==> config.mk <==
export PLATFORM = ihp-sg13g2
export DESIGN_NAME = bcd_scan_ctrl
export DESIGN_NICKNAME = d
export VERILOG_FILES = /design/src/rtl/bcd_scan_ctrl.sv
export SDC_FILE = /design/constraint.sdc
export NUM_CORES = 1
export LEC_CHECK = 0
export BUFFER_PORTS_ARGS = -buffer_cell sg13g2_buf_4
export CORE_MARGIN = 30
export CORE_UTILIZATION = 59
export CTS_CLUSTER_SIZE = 6
export DETAILED_ROUTE_END_ITERATION = 16
export PLACE_DENSITY = 0.94
export SYNTH_ARGS = -nofsm -noshare
export SYNTH_HDL_FRONTEND = slang
export SYNTH_SLANG_ARGS = --single-unit
==> constraint.sdc <==
create_clock -name clk -period 3.3 [get_ports clk]
set_input_delay 0.33 -clock clk [delete_from_list [all_inputs] [get_ports clk]]
set_output_delay 0.33 -clock clk [all_outputs]
set_load 0.05 [all_outputs]
==> src/rtl/bcd_scan_ctrl.sv <==
// bcd_scan_ctrl: time-multiplexed 4-digit common-anode 7-segment controller.
//
// Two 4-bit binary channels (A, B) share one bcd_4bits converter. Four digit
// slots are scanned in order: A units, A tens, B units, B tens. Each slot lasts
// 2^DIV_W cycles. The first BLANK_CYC cycles of every slot are dark to avoid
// ghosting. Both channels are snapshotted once per frame, at the final tick of
// slot 3, so that a frame always shows one consistent pair of values.
//
// Parameters:
//   DIV_W      prescaler width, slot length = 2^DIV_W cycles
//   BLANK_CYC  dark cycles at the start of each slot (0 .. 2^DIV_W-1)
//
// Ports:
//   clk         system clock, rising edge
//   rst         asynchronous active-high reset
//   en          scan enable; while low the scan state holds and outputs go dark
//   num_a       channel A value 0..15, bit 0 is the MSB
//   num_b       channel B value 0..15, bit 0 is the MSB
//   seg         segments a..g, active-low, registered
//   an          digit enables, active-low, registered; an[k] selects slot k
//   frame_done  one-cycle pulse on the edge that takes a new snapshot
//
// Build option:
//   LZ_BLANK_EN  when defined, a tens digit whose snapshotted value is < 10
//                stays dark for its whole slot (leading-zero blanking).

// Binary 0..15 to two 7-segment digits (active-low, a..g in bits 0..6).
// y_a is the units digit, y_b the tens digit ("0" or "1").
module bcd_4bits (
    input  logic [0:3] num,
    output logic [0:6] y_a,
    output logic [0:6] y_b
);

    logic       ge_ten;
    logic [3:0] units;

    function automatic logic [0:6] digit_seg(input logic [3:0] d);
        logic [0:6] s;
        s = 7'b1111111;
        case (d)
            4'd0:    s = 7'b0000001;
            4'd1:    s = 7'b1001111;
            4'd2:    s = 7'b0010010;
            4'd3:    s = 7'b0000110;
            4'd4:    s = 7'b1001100;
            4'd5:    s = 7'b0100100;
            4'd6:    s = 7'b0100000;
            4'd7:    s = 7'b0001111;
            4'd8:    s = 7'b0000000;
            4'd9:    s = 7'b0000100;
            default: s = 7'b1111111;
        endcase
        return s;
    endfunction

    always_comb begin
        ge_ten = (num >= 4'd10);
        units  = ge_ten ? (num - 4'd10) : num;
        y_a    = digit_seg(units);
        y_b    = digit_seg(ge_ten ? 4'd1 : 4'd0);
    end

endmodule

module bcd_scan_ctrl #(
    parameter int unsigned DIV_W     = 16,
    parameter int unsigned BLANK_CYC = 4
) (
    input  logic       clk,
    input  logic       rst,
    input  logic       en,
    input  logic [0:3] num_a,
    input  logic [0:3] num_b,
    output logic [0:6] seg,
    output logic [0:3] an,
    output logic       frame_done
);

    typedef enum logic [1:0] {
        SlotAUnits = 2'd0,
        SlotATens  = 2'd1,
        SlotBUnits = 2'd2,
        SlotBTens  = 2'd3
    } slot_e;

    localparam logic [DIV_W-1:0] BlankThr = DIV_W'(BLANK_CYC);

    slot_e            slot_q, slot_d;
    logic [DIV_W-1:0] cnt_q, cnt_d;
    logic [0:3]       shadow_a_q, shadow_a_d;
    logic [0:3]       shadow_b_q, shadow_b_d;
    logic [0:3]       an_q, an_d;
    logic [0:6]       seg_q, seg_d;
    logic             frame_done_q, frame_done_d;

    logic             tick;
    logic             tens_slot;
    logic             lit;
    logic [0:3]       conv_in;
    logic [0:6]       y_a, y_b;

    bcd_4bits u_conv (
        .num (conv_in),
        .y_a (y_a),
        .y_b (y_b)
    );

    always_ff @(posedge clk or posedge rst) begin
        if (rst) begin
            slot_q       <= SlotAUnits;
            cnt_q        <= '0;
            shadow_a_q   <= '0;
            shadow_b_q   <= '0;
            an_q         <= 4'b1111;
            seg_q        <= 7'b1111111;
            frame_done_q <= 1'b0;
        end else begin
            slot_q       <= slot_d;
            cnt_q        <= cnt_d;
            shadow_a_q   <= shadow_a_d;
            shadow_b_q   <= shadow_b_d;
            an_q         <= an_d;
            seg_q        <= seg_d;
            frame_done_q <= frame_done_d;
        end
    end

    always_comb begin
        slot_d       = slot_q;
        cnt_d        = cnt_q;
        shadow_a_d   = shadow_a_q;
        shadow_b_d   = shadow_b_q;
        frame_done_d = 1'b0;
        an_d         = 4'b1111;
        seg_d        = 7'b1111111;

        // A would-be tick with en low is suppressed, so the scan holds cleanly.
        tick = en && (cnt_q == '1);

        if (en) begin
            cnt_d = cnt_q + DIV_W'(1);
        end

        if (tick) begin
            unique case (slot_q)
                SlotAUnits: slot_d = SlotATens;
                SlotATens:  slot_d = SlotBUnits;
                SlotBUnits: slot_d = SlotBTens;
                SlotBTens: begin
                    slot_d       = SlotAUnits;
                    shadow_a_d   = num_a;
                    shadow_b_d   = num_b;
                    frame_done_d = 1'b1;
                end
                default:    slot_d = SlotAUnits;
            endcase
        end

        // Slots 0-1 show channel A, slots 2-3 channel B; odd slots are tens.
        conv_in   = slot_q[1] ? shadow_b_q : shadow_a_q;
        tens_slot = slot_q[0];
        lit       = en && (cnt_q >= BlankThr);
`ifdef LZ_BLANK_EN
        if (tens_slot && (conv_in < 4'd10)) begin
            lit = 1'b0;
        end
`endif

        if (lit) begin
            unique case (slot_q)
                SlotAUnits: an_d = 4'b0111;
                SlotATens:  an_d = 4'b1011;
                SlotBUnits: an_d = 4'b1101;
                SlotBTens:  an_d = 4'b1110;
                default:    an_d = 4'b1111;
            endcase
            seg_d = tens_slot ? y_b : y_a;
        end
    end

    assign seg        = seg_q;
    assign an         = an_q;
    assign frame_done = frame_done_q;

endmodule

==> ihp-sg13g2_excerpts/config.mk <==
# From ihp-sg13g2/config.mk (excerpt)
# A value set with ?= is a default, which the design's own settings replace.
export DONT_USE_CELLS += \
sg13g2_lgcp_1 \
sg13g2_sighold \
sg13g2_slgcp_1 \
sg13g2_dfrbp_2
export MIN_ROUTING_LAYER    ?= Metal2
export MAX_ROUTING_LAYER    ?= Metal5
==> ihp-sg13g2_excerpts/tech.lef <==
# From ihp-sg13g2/lef/sg13g2_tech.lef (excerpt)
LAYER Metal2
  TYPE ROUTING ;
  DIRECTION VERTICAL ;
  PITCH 0.48 ;
  WIDTH 0.20 ;
END Metal2
LAYER Metal3
  TYPE ROUTING ;
  DIRECTION HORIZONTAL ;
  PITCH 0.42 ;
  WIDTH 0.20 ;
END Metal3
LAYER Metal4
  TYPE ROUTING ;
  DIRECTION VERTICAL ;
  PITCH 0.48 ;
  WIDTH 0.20 ;
END Metal4
LAYER Metal5
  TYPE ROUTING ;
  DIRECTION HORIZONTAL ;
  PITCH 0.42 ;
  WIDTH 0.20 ;
END Metal5
# From ihp-sg13g2/lef/sg13g2_stdcell.lef (excerpt)
SITE CoreSite
  CLASS CORE ;
  SIZE 0.48 BY 3.78 ;
END CoreSite
==> ihp-sg13g2_excerpts/setRC.tcl <==
# From ihp-sg13g2/setRC.tcl (excerpt)
# kohm/um and pF/um, for estimates until the routed wires are extracted.
set_layer_rc -layer Metal2 -resistance 2.53519E-03 -capacitance 1.69121E-04
set_layer_rc -layer Metal3 -resistance 1.54329E-03 -capacitance 1.82832E-04
set_layer_rc -layer Metal4 -resistance 6.31424E-04 -capacitance 1.66454E-04
set_layer_rc -layer Metal5 -resistance 6.84051E-04 -capacitance 8.57431E-05
set_wire_rc -signal -resistance 2.07259E-03 -capacitance 1.73072E-04
set_wire_rc -clock -resistance 2.48603E-03 -capacitance 1.44812E-04
==> ihp-sg13g2_excerpts/cells.lib <==
/* An excerpt, not the whole library; the values are those that the flow read. Cells: for some kinds
   of gate, the type with the most instances after synthesis of run 1. It also covers part of the
   worst setup path after layout of run 1. Delay tables are given for some arcs of that path, cut to
   the rows and columns near its slews and loads. Of an arc's conditions, only those that set its
   delay on the path are kept. Other cells, attributes and tables are omitted. */
/* ihp-sg13g2/lib/sg13g2_stdcell_typ_1p20V_25C.lib */
library (sg13g2_stdcell_typ_1p20V_25C) {
  delay_model : table_lookup;
  capacitive_load_unit (1,pf);
  leakage_power_unit : "1pW";
  time_unit : "1ns";
  voltage_unit : "1V";
  nom_temperature : 25;
  nom_voltage : 1.2;
  operating_conditions (sg13g2_stdcell_typ_1p20V_25C) {
    process : 1;
    temperature : 25;
    voltage : 1.2;
  }
  lu_table_template (TIMING_DELAY_7x7ds1) {
    variable_1 : input_net_transition;
    variable_2 : total_output_net_capacitance;
  }
  cell (sg13g2_buf_1) {
    area : 7.2576;
    pin (X) {
      direction : "output";
      function : "A";
      max_capacitance : 0.3;
      timing () {
        related_pin : "A";
        timing_sense : positive_unate;
        timing_type : combinational;
        cell_rise (TIMING_DELAY_7x7ds1) {
          index_1 ("0.174, 0.3294");
          index_2 ("0.001, 0.0234, 0.039");
          values ( \
            "0.103788, 0.170779, 0.214343", \
            "0.132908, 0.202704, 0.246186" \
          );
        }
      }
    }
    pin (A) {
      direction : "input";
      capacitance : 0.00226339;
    }
  }
  cell (sg13g2_dfrbpq_1) {
    area : 48.9888;
    cell_leakage_power : 510.516;
    pin (Q) {
      direction : "output";
      function : "IQ";
      max_capacitance : 0.3;
    }
    pin (CLK) {
      direction : "input";
      capacitance : 0.00276968;
    }
    pin (D) {
      direction : "input";
      capacitance : 0.00141962;
    }
    pin (RESET_B) {
      direction : "input";
      capacitance : 0.00508666;
    }
    ff (IQ,IQN) {
      clear : "RESET_B'";
      clocked_on : "CLK";
      next_state : "D";
    }
  }
  cell (sg13g2_inv_1) {
    area : 5.4432;
    cell_leakage_power : 63.0032;
    pin (Y) {
      direction : "output";
      function : "!(A)";
      max_capacitance : 0.3;
    }
    pin (A) {
      direction : "input";
      capacitance : 0.00286745;
    }
  }
  cell (sg13g2_mux2_1) {
    area : 18.144;
    cell_leakage_power : 246.339;
    pin (X) {
      direction : "output";
      function : "(!S*A0)+(S*A1)";
      max_capacitance : 0.3;
      timing () {
        related_pin : "S";
        timing_sense : negative_unate;
        timing_type : combinational;
        when : "(A0 * !A1)";
        cell_fall (TIMING_DELAY_7x7ds1) {
          index_1 ("0.0966, 0.174");
          index_2 ("0.001, 0.0234, 0.039");
          values ( \
            "0.171992, 0.237997, 0.274246", \
            "0.193266, 0.259153, 0.295551" \
          );
        }
      }
    }
    pin (A0) {
      direction : "input";
      capacitance : 0.00278055;
    }
    pin (A1) {
      direction : "input";
      capacitance : 0.00288461;
    }
    pin (S) {
      direction : "input";
      capacitance : 0.00505031;
    }
  }
  cell (sg13g2_nand3_1) {
    area : 9.072;
    cell_leakage_power : 87.1848;
    pin (Y) {
      direction : "output";
      function : "!(A*B*C)";
      max_capacitance : 0.3;
    }
    pin (A) {
      direction : "input";
      capacitance : 0.00287977;
    }
    pin (B) {
      direction : "input";
      capacitance : 0.00300949;
    }
    pin (C) {
      direction : "input";
      capacitance : 0.00297917;
    }
  }
  cell (sg13g2_nor4_2) {
    area : 21.7728;
    pin (Y) {
      direction : "output";
      function : "!(A+B+C+D)";
      max_capacitance : 0.6;
      timing () {
        related_pin : "A";
        timing_sense : negative_unate;
        timing_type : combinational;
        cell_rise (TIMING_DELAY_7x7ds1) {
          index_1 ("0.0186, 0.0966");
          index_2 ("0.001, 0.0468");
          values ( \
            "0.111204, 0.386114", \
            "0.13666, 0.41212" \
          );
        }
      }
    }
    pin (A) {
      direction : "input";
      capacitance : 0.00575888;
    }
    pin (B) {
      direction : "input";
      capacitance : 0.00571716;
    }
    pin (C) {
      direction : "input";
      capacitance : 0.00567206;
    }
    pin (D) {
      direction : "input";
      capacitance : 0.00553397;
    }
  }
  cell (sg13g2_or3_2) {
    area : 14.5152;
    pin (X) {
      direction : "output";
      function : "(A+B+C)";
      max_capacitance : 0.6;
      timing () {
        related_pin : "B";
        timing_sense : positive_unate;
        timing_type : combinational;
        cell_fall (TIMING_DELAY_7x7ds1) {
          index_1 ("0.174, 0.3294");
          index_2 ("0.001, 0.0468");
          values ( \
            "0.214567, 0.306466", \
            "0.253358, 0.348234" \
          );
        }
      }
    }
    pin (A) {
      direction : "input";
      capacitance : 0.00258569;
    }
    pin (B) {
      direction : "input";
      capacitance : 0.00252154;
    }
    pin (C) {
      direction : "input";
      capacitance : 0.00239671;
    }
  }
  cell (sg13g2_xnor2_1) {
    area : 14.5152;
    cell_leakage_power : 194.767;
    pin (Y) {
      direction : "output";
      function : "!(A^B)";
      max_capacitance : 0.3;
    }
    pin (A) {
      direction : "input";
      capacitance : 0.00562179;
    }
    pin (B) {
      direction : "input";
      capacitance : 0.00508831;
    }
  }
}
Cells and area after synthesis of run 1, for the excerpt's cell types --
Instances and area:
- dfrbpq_1 | count 38, area of all instances 1861.6 um^2
- inv_1 | count 18, area of all instances 98.0 um^2
- xnor2_1 | count 16, area of all instances 232.2 um^2
- mux2_1 | count 12, area of all instances 217.7 um^2
- nand3_1 | count 11, area of all instances 99.8 um^2
- buf_1 | count 2, area of all instances 14.5 um^2
- nor4_2 | count 1, area of all instances 21.8 um^2
- or3_2 | count 1, area of all instances 14.5 um^2
- types not in the excerpt (18) | count 66, area of all instances 636.8 um^2
- all cells | count 165, area of all instances 3196.9 um^2

Cell delays on the worst setup path of the routed design of run 1 --
Extracted parasitics: loads include the wires, and delays are computed at the effective capacitance, not at the whole load.
Start of the path: path kind reg-to-reg, clock arrival at the launching flip-flop 0.2194 ns
Arc by arc:
- dfrbpq_1 | arc CLK -> Q, edges rise -> rise, input wire delay 0.0000 ns, input transition 0.0384 ns, fanout 4, output load 0.0236 pF, arc delay 0.2318 ns, output arrival 0.4512 ns
- nand4_1 | arc D -> Y, edges rise -> fall, input wire delay 0.0003 ns, input transition 0.1019 ns, fanout 3, output load 0.0191 pF, arc delay 0.2569 ns, output arrival 0.7085 ns
- or3_2 | arc B -> X, edges fall -> fall, input wire delay 0.0002 ns, input transition 0.2373 ns, fanout 3, output load 0.0215 pF, arc delay 0.2720 ns, output arrival 0.9806 ns
- nor4_2 | arc A -> Y, edges fall -> rise, input wire delay 0.0001 ns, input transition 0.0707 ns, fanout 5, output load 0.0297 pF, arc delay 0.3005 ns, output arrival 1.2812 ns
- buf_1 | arc A -> X, edges rise -> rise, input wire delay 0.0005 ns, input transition 0.3029 ns, fanout 5, output load 0.0317 pF, arc delay 0.2203 ns, output arrival 1.5019 ns
- mux2_1 | arc S -> X, edges rise -> fall, input wire delay 0.0004 ns, input transition 0.1363 ns, fanout 1, output load 0.0092 pF, arc delay 0.2069 ns, output arrival 1.7092 ns
At the end point: arrival 1.7093 ns, required time 3.4011 ns, path slack 1.6918 ns

==> summary.txt, run 1 <==
Outcome -> finished clean
Share of layout cells above drive strength 1 -> 0.163
Placeable Area -> 0.00524 mm²
Fmax -> 622 MHz
Routed WL -> 5.16 mm
Crit start category -> flip-flop
Die X -> 134 µm
Most frequent standard cell in the layout excluding fill and tap cells -> dfrbpq_1
Total number of vias -> 1,279
Cell Area, Synth -> 0.00320 mm²
Number of port buffers -> 22
Final Max Tran Viols -> 0
Depth of the CTS H-tree -> 3
Average cell area after synthesis -> 19.4 µm²
Hold path depth -> 2
GP Congestion -> 0.517
Die Area -> 0.0179 mm²
R2R Setup Slk -> 1690 ps
#FFs+latches synth -> 38
Most frequent cells in the layout -> dfrbpq_1, buf_4, inv_1
Initial Util -> 0.610
Hold WC Path Type -> input pin to flip-flop
Worst skew pair latency -> 220 ps
Post-Syn Nets -> 176
Max transition margin -> 0.879
Sequential fraction of the synthesis area -> 0.582
Crit Path Class -> flip-flop to flip-flop
Dpl hpwl -> 4.03 mm
Pwr Density -> 263 mW/mm²
Least-Margin Pin Slew -> 303 ps
Layout area overhead -> 14.8%
First-pass GRT wire length -> 8.11 mm
Yosys warns -> 1
Initial DRC Count -> 134
RR Endpoint -> shadow_a_q[0]$_DFFE_PP0P_
Bufs on Longest Clock Path -> 2
TritonCTS buffer count -> 9
VDD IR max -> 2.10 mV
# setup viols final -> 0
TNS Setup -> 0 ps
Worst path arrival time -> 1710 ps
CP Data Required Time -> 3400 ps
DR pass1 iterations -> 4
Hold_sp -> en
Ant. Diodes -> 0
CTS resizes -> 0
Worst-case hold path end point -> cnt_q[0]$_DFFE_PP0P_
Worst R2R Path Depth -> 5
Clk root buf -> buf_4
Final hold vios -> 0
Tmin final -> 1610 ps
Tapcell Cnt -> 0
CTS tree -> built
Worst reg2reg startpoint -> cnt_q[2]$_DFFE_PP0P_
Post-synthesis cell count -> 165
Post-route non-filler standard cell count -> 203
Setup slack after layout -> 1690 ps
Max-fanout violation count -> 0
Clk sink count -> 38
Avg WL per Cell -> 25.4 µm
WHS -> 269 ps
Worst Setup SP -> cnt_q[2]$_DFFE_PP0P_
Die Ht -> 134 µm
Total gr overflow -> 0
Rows -> 19
Critical path capture point type -> flip-flop
Fraction of the cycle the final worst path needs -> 0.487
Worst Path Max Fanout -> 5
Dpl ws -> 1570 ps
Vias in the first global route -> 1,247
Placed Cells incl. Taps -> 192
RSZ-0062 raised after global routing -> false
Total GRT Usage -> 0.0427
Initial antenna violation count -> 0
Worst-path clk slew -> 40 ps
Post-synth cell types -> 26
Post-route ant nets -> 0
Max_cap viols -> 0
Layout Skew -> 4.80 ps
DR vias/cell -> 6.30
Largest net degree at the start of global routing -> 9
# nets final -> 214
Post-CTS Hold Buffers -> 0
Post-CTS Setup Inserts -> 0
I/O Pins -> 23
Pleak -> 121 nW
Residual DRC -> 0
==> layer usage <==
metal	track usage	wire length [µm]	up-vias
Metal1	-	-	663
Metal2	0.119	2920	574
Metal3	0.0583	2080	42
Metal4	0	158	0
Metal5	0	0	-
==> kinds of logic after synthesis <==
kind of cell | after synthesis | synth area share
XOR/XNOR | 19 | 0.0863
flip-flops | 38 | 0.582
AND/OR/NAND/NOR | 56 | 0.161
AO/OA/AOI/OAI | 17 | 0.0522
buffers and inverters | 23 | 0.0499
multiplexers | 12 | 0.0681
==> worst max path at each step <==
stage / end / slack (ps)
detailed placement: shadow_a_q[0]$_DFFE_PP0P_ / 1570
CTS: shadow_a_q[0]$_DFFE_PP0P_ / 1700
finish: shadow_a_q[0]$_DFFE_PP0P_ / 1690
floorplan: shadow_a_q[1]$_DFFE_PP0P_ / 2040
global route: shadow_a_q[0]$_DFFE_PP0P_ / 1590
global placement: shadow_a_q[0]$_DFFE_PP0P_ / 1730
==> critical path, cell delays in order, from the launching register on <==
cell and delay [ps]:
dfrbpq_1 230, nand4_1 260, or3_2 270, nor4_2 300
buf_1 220, mux2_1 210
==> Yosys cell counts <==
cell | instances | area (µm²)
dfrbpq_1 | 38 | 1860
inv_1 | 18 | 98.0
xnor2_1 | 16 | 232
mux2_1 | 12 | 218
nand2_1 | 11 | 79.8
nand3_1 | 11 | 99.8
o21ai_1 | 8 | 72.6
nand4_1 | 7 | 76.2
nor2_1 | 7 | 50.8
a21oi_1 | 6 | 54.4
nor3_1 | 6 | 54.4
nor2b_1 | 3 | 27.2
nor4_1 | 3 | 32.7
xor2_1 | 3 | 43.5
a221oi_1 | 2 | 29.0
and2_1 | 2 | 18.1
buf_1 | 2 | 14.5
nand2b_1 | 2 | 18.1
a22oi_1 | 1 | 10.8
and3_1 | 1 | 12.7
buf_2 | 1 | 9.07
buf_4 | 1 | 14.5
buf_8 | 1 | 23.6
nor4_2 | 1 | 21.8
or2_1 | 1 | 9.07
or3_2 | 1 | 14.5
==> final cells by class <==
class / count / area [µm²]
flip-flops and latches: 38 / 1860
clock inverters: 2 / 10.9
multi-input cells: 104 / 1180
inverters: 18 / 98.0
fillers: 238 / 1570
clock buffers: 9 / 131
repair buffers: 32 / 392
==> where the power goes <==
group,switching [W],internal (W),total (W)
combinational,0.0000307,0.0000322,0.0000630
clock,0.0000949,0.000101,0.000196
sequential,0.0000300,0.000674,0.000704
==> per-stage QoR <==
step / area [µm²] / total power [W] / utilization
floorplan: 3200 / 0.000745 / -
global placement: 3530 / 0.000768 / 0.673
detailed placement: 3530 / 0.000774 / 0.673
CTS: 3670 / 0.000969 / 0.700
global route: 3670 / 0.000991 / 0.700
finish: 3670 / 0.000963 / 0.700
==> sequential cells by signal, summed over array words and instances, names as in the netlist <==
signal      flops
an              4
frame_done      1
shadow_a_q      4
seg             7
slot_q          2
shadow_b_q      4
cnt_q          16
Power figures use the tool's default switching activity.
==> inputs of run 2 (changes only) <==
--- a/config.mk
+++ b/config.mk
@@ -5,12 +5,13 @@
 export SDC_FILE = /design/constraint.sdc
 export NUM_CORES = 1
 export LEC_CHECK = 0
+export ABC_AREA = 1
 export BUFFER_PORTS_ARGS = -buffer_cell sg13g2_buf_4
 export CORE_MARGIN = 30
-export CORE_UTILIZATION = 59
+export CORE_UTILIZATION = 57
 export CTS_CLUSTER_SIZE = 6
 export DETAILED_ROUTE_END_ITERATION = 16
-export PLACE_DENSITY = 0.94
+export PLACE_DENSITY = 0.91
 export SYNTH_ARGS = -nofsm -noshare
 export SYNTH_HDL_FRONTEND = slang
 export SYNTH_SLANG_ARGS = --single-unit
==> constraint.sdc (replaced) <==
create_clock -name clk -period 1.6 [get_ports clk]
set_input_delay 0.16 -clock clk [delete_from_list [all_inputs] [get_ports clk]]
set_output_delay 0.16 -clock clk [all_outputs]
set_load 0.05 [all_outputs]
==> run 2 against run 1 <==
Against the previous run: combinational power rose to 3.0 times the previous value; critical path type unchanged; cell count up 15%; hold slack worse by 170 ps; synthesized cell count up 18%; sequential cell count unchanged; design area up 0.74%; die area up 1.7%; routed wire length down 10%; sequential power up 110%; register-to-register slack worse by 1400 ps; critical path depth up 3; largest power group unchanged.
==> summary.txt, run 2 <==
Worst path arrival time -> 1440 ps (was 1710 ps)
Most common cell in the netlist -> nand2_1 (was dfrbpq_1)
# nets final -> 245 (was 214)
Pleak -> 123 nW (was 121 nW)
Post-synthesis cell count -> 194 (was 165)
Cell Area, Synth -> 0.00318 mm² (was 0.00320 mm²)
Total number of vias -> 1,271 (was 1,279)
Routed WL -> 4.64 mm (was 5.16 mm)
Fin area -> 0.00370 mm² (was 0.00367 mm²)
Metal4 Use GR -> 0 (unchanged)
Initial antenna violation count -> 0 (unchanged)
Post-synth cell types -> 21 (was 26)
Tapcell Cnt -> 0 (unchanged)
Final Max Tran Viols -> 0 (unchanged)
Tmin final -> 1340 ps (was 1610 ps)
TritonCTS buffer count -> 9 (unchanged)
Switching portion of total power -> 0.177 (was 0.162)
Max_cap viols -> 0 (unchanged)
CP Data Required Time -> 1700 ps (was 3400 ps)
CTS tree -> built (unchanged)
Part of the power in combinational logic -> 0.091 (was 0.065)
Area leader, netlist -> dfrbpq_1 (unchanged)
Avg WL per Cell -> 19.8 µm (was 25.4 µm)
Share of layout cells above drive strength 1 -> 0.197 (was 0.163)
Share of the synthesized area in the top cell type -> 0.585 (was 0.582)
First-pass GRT wire length -> 7.36 mm (was 8.11 mm)
Mux contribution to synthesized area -> 0 (was 0.0681)
Pwr Density -> 566 mW/mm² (was 263 mW/mm²)
RSZ-0062 raised after global routing -> false (unchanged)
Residual DRC -> 0 (unchanged)
DR pass1 iterations -> 4 (unchanged)
Post-Place Cell Area -> 0.00355 mm² (was 0.00353 mm²)
Prevailing post-synth register cell -> dfrbpq_1 (unchanged)
Vias in the first global route -> 1,273 (was 1,247)
Largest family of logic cells by synthesized area -> simple AND/OR/NAND/NOR gates (unchanged)
Outcome -> finished clean (unchanged)
Die X -> 135 µm (was 134 µm)
Max transition margin -> 0.909 (was 0.879)
TNS Setup -> 0 ps (unchanged)
Depth of the CTS H-tree -> 3 (unchanged)
Crit Path Class -> flip-flop to flip-flop (unchanged)
DR vias/cell -> 5.43 (was 6.30)
WHS -> 94.3 ps (was 269 ps)
Final hold vios -> 0 (unchanged)
Ant. Diodes -> 0 (unchanged)
Yosys warns -> 1 (unchanged)
Simple-gate share of the synthesized area -> 0.250 (was 0.161)
Bufs on Longest Clock Path -> 2 (unchanged)
Fmax -> 748 MHz (was 622 MHz)
I/O Pins -> 23 (unchanged)
Top reg by flops -> cnt_q (unchanged)
Sequential Power Share -> 0.710 (was 0.731)
Worst Path Max Fanout -> 8 (was 5)
GP Congestion -> 0.488 (was 0.517)
Die Area -> 0.0181 mm² (was 0.0179 mm²)
Die Ht -> 135 µm (was 134 µm)
# setup viols final -> 0 (unchanged)
Area share of xor/xnor cells in the synthesized design -> 0.0547 (was 0.0863)
Rows -> 19 (unchanged)
Clk root buf -> buf_4 (unchanged)
Placeable Area -> 0.00534 mm² (was 0.00524 mm²)
Post-CTS Setup Inserts -> 0 (unchanged)
Clk sink count -> 38 (unchanged)
Fraction of the cycle the final worst path needs -> 0.836 (was 0.487)
Layout Skew -> 9.06 ps (was 4.80 ps)
Critical path capture point type -> flip-flop (unchanged)
Post-route ant nets -> 0 (unchanged)
Initial Util -> 0.596 (was 0.610)
Top cells by count, synth -> nand2_1, dfrbpq_1, inv_1 (was dfrbpq_1, inv_1, xnor2_1)
NetSw -> 0.000371 W (was 0.000156 W)
Max FFs per register -> 16 (unchanged)
Pint -> 0.00172 W (was 0.000808 W)
Least-Margin Pin Slew -> 228 ps (was 303 ps)
Initial DRC Count -> 54 (was 134)
R2R Setup Slk -> 260 ps (was 1690 ps)
Worst skew pair latency -> 230 ps (was 220 ps)
VDD IR max -> 15.6 mV (was 2.10 mV)
Sequential fraction of the synthesis area -> 0.585 (was 0.582)
Number of port buffers -> 22 (unchanged)
Layout area overhead -> 16.1% (was 14.8%)
Synth top area cells -> dfrbpq_1, nand2_1, inv_1, a21oi_1, xnor2_1 (was dfrbpq_1, xnor2_1, mux2_1, nand3_1, inv_1)
Metal2 usage -> 0.0907 (was 0.119)
Total gr overflow -> 0 (unchanged)
Largest net degree at the start of global routing -> 9 (unchanged)
Max-fanout violation count -> 0 (unchanged)
#FFs+latches synth -> 38 (unchanged)
Hold WC Path Type -> input pin to flip-flop (unchanged)
Total GRT Usage -> 0.0376 (was 0.0427)
Most frequent standard cell in the layout excluding fill and tap cells -> nand2_1 (was dfrbpq_1)
GRT Max-Usage Layer -> Metal2 (unchanged)
Placed Cells incl. Taps -> 223 (was 192)
Average cell area after synthesis -> 16.4 µm² (was 19.4 µm²)
Crit start category -> flip-flop (unchanged)
Most frequent cells in the layout -> nand2_1, dfrbpq_1, inv_1, buf_4, a21oi_1 (was dfrbpq_1, buf_4, inv_1)
Post-CTS Hold Buffers -> 0 (unchanged)
Worst-path clk slew -> 50 ps (was 40 ps)
Post-route non-filler standard cell count -> 234 (was 203)
Post-Syn Nets -> 205 (was 176)
Dpl hpwl -> 3.66 mm (was 4.03 mm)
Clock power frac -> 0.199 (was 0.204)
Compound-Gate Fraction of Synth Area -> 0.0496 (was 0.0522)
CTS resizes -> 0 (unchanged)
GR Util Metal3 -> 0.0627 (was 0.0583)
[run 2: cell type report]
class	count	area, µm²
fillers	249	1650
clock buffers	9	131
clock inverters	2	10.9
multi-input cells	123	1130
repair buffers	29	372
inverters	33	194
flip-flops and latches	38	1860
[run 2: worst paths after layout]
kind                                      startpoint                        end  cells past startpoint
max reg2reg                     cnt_q[2]$_DFFE_PP0P_  shadow_b_q[0]$_DFFE_PP0P_                      8
max                             cnt_q[2]$_DFFE_PP0P_  shadow_b_q[0]$_DFFE_PP0P_                      8
min reg2reg                shadow_b_q[2]$_DFFE_PP0P_  shadow_b_q[2]$_DFFE_PP0P_                      2
min                                         num_a[1]  shadow_a_q[1]$_DFFE_PP0P_                      3
max in group asynchronous                        rst           seg[4]$_DFF_PP1_                      4
min in group asynchronous                        rst  shadow_a_q[1]$_DFFE_PP0P_                      2
[run 2: routing by layer]
metal | wire length, µm | up-vias
Metal1 | - | 711
Metal2 | 2420 | 532
Metal5 | 0 | -
Metal3 | 2090 | 28
Metal4 | 135 | 0
[run 2: metrics by stage]
stage / setup WS [ps] / utilization / power, W
final: 263 / 0.692 / 0.00209
after global routing: 165 / 0.692 / 0.00216
after CTS: 263 / 0.692 / 0.00210
after floorplan: 471 / - / 0.00162
after detailed placement: 282 / 0.665 / 0.00169
after global placement: 338 / 0.665 / 0.00168
[run 2: power by group through the flow]
stage	combinational, W	clock [W]	sequential (W)
2_1_floorplan	0.000138	0	0.00148
3_3_place_gp	0.000186	0	0.00149
3_5_place_dp	0.000189	0	0.00150
4_1_cts	0.000193	0.000420	0.00148
5_1_grt	0.000213	0.000452	0.00150
6_report	0.000191	0.000416	0.00148
[run 2: worst max-delay path, cell delays in order, from the launching register on]
cell and delay, ps:
dfrbpq_1 210, nand3_1 140, nand2b_1 120, nor2_2 100
nand3_1 210, nor3_2 150, buf_1 170, nand2_1 70
nand2_1 40
[run 2: kinds of logic after synthesis]
kind of cell	Yosys count
AND/OR/NAND/NOR	94
flip-flops	38
buffers and inverters	33
AO/OA/AOI/OAI	17
XOR/XNOR	12
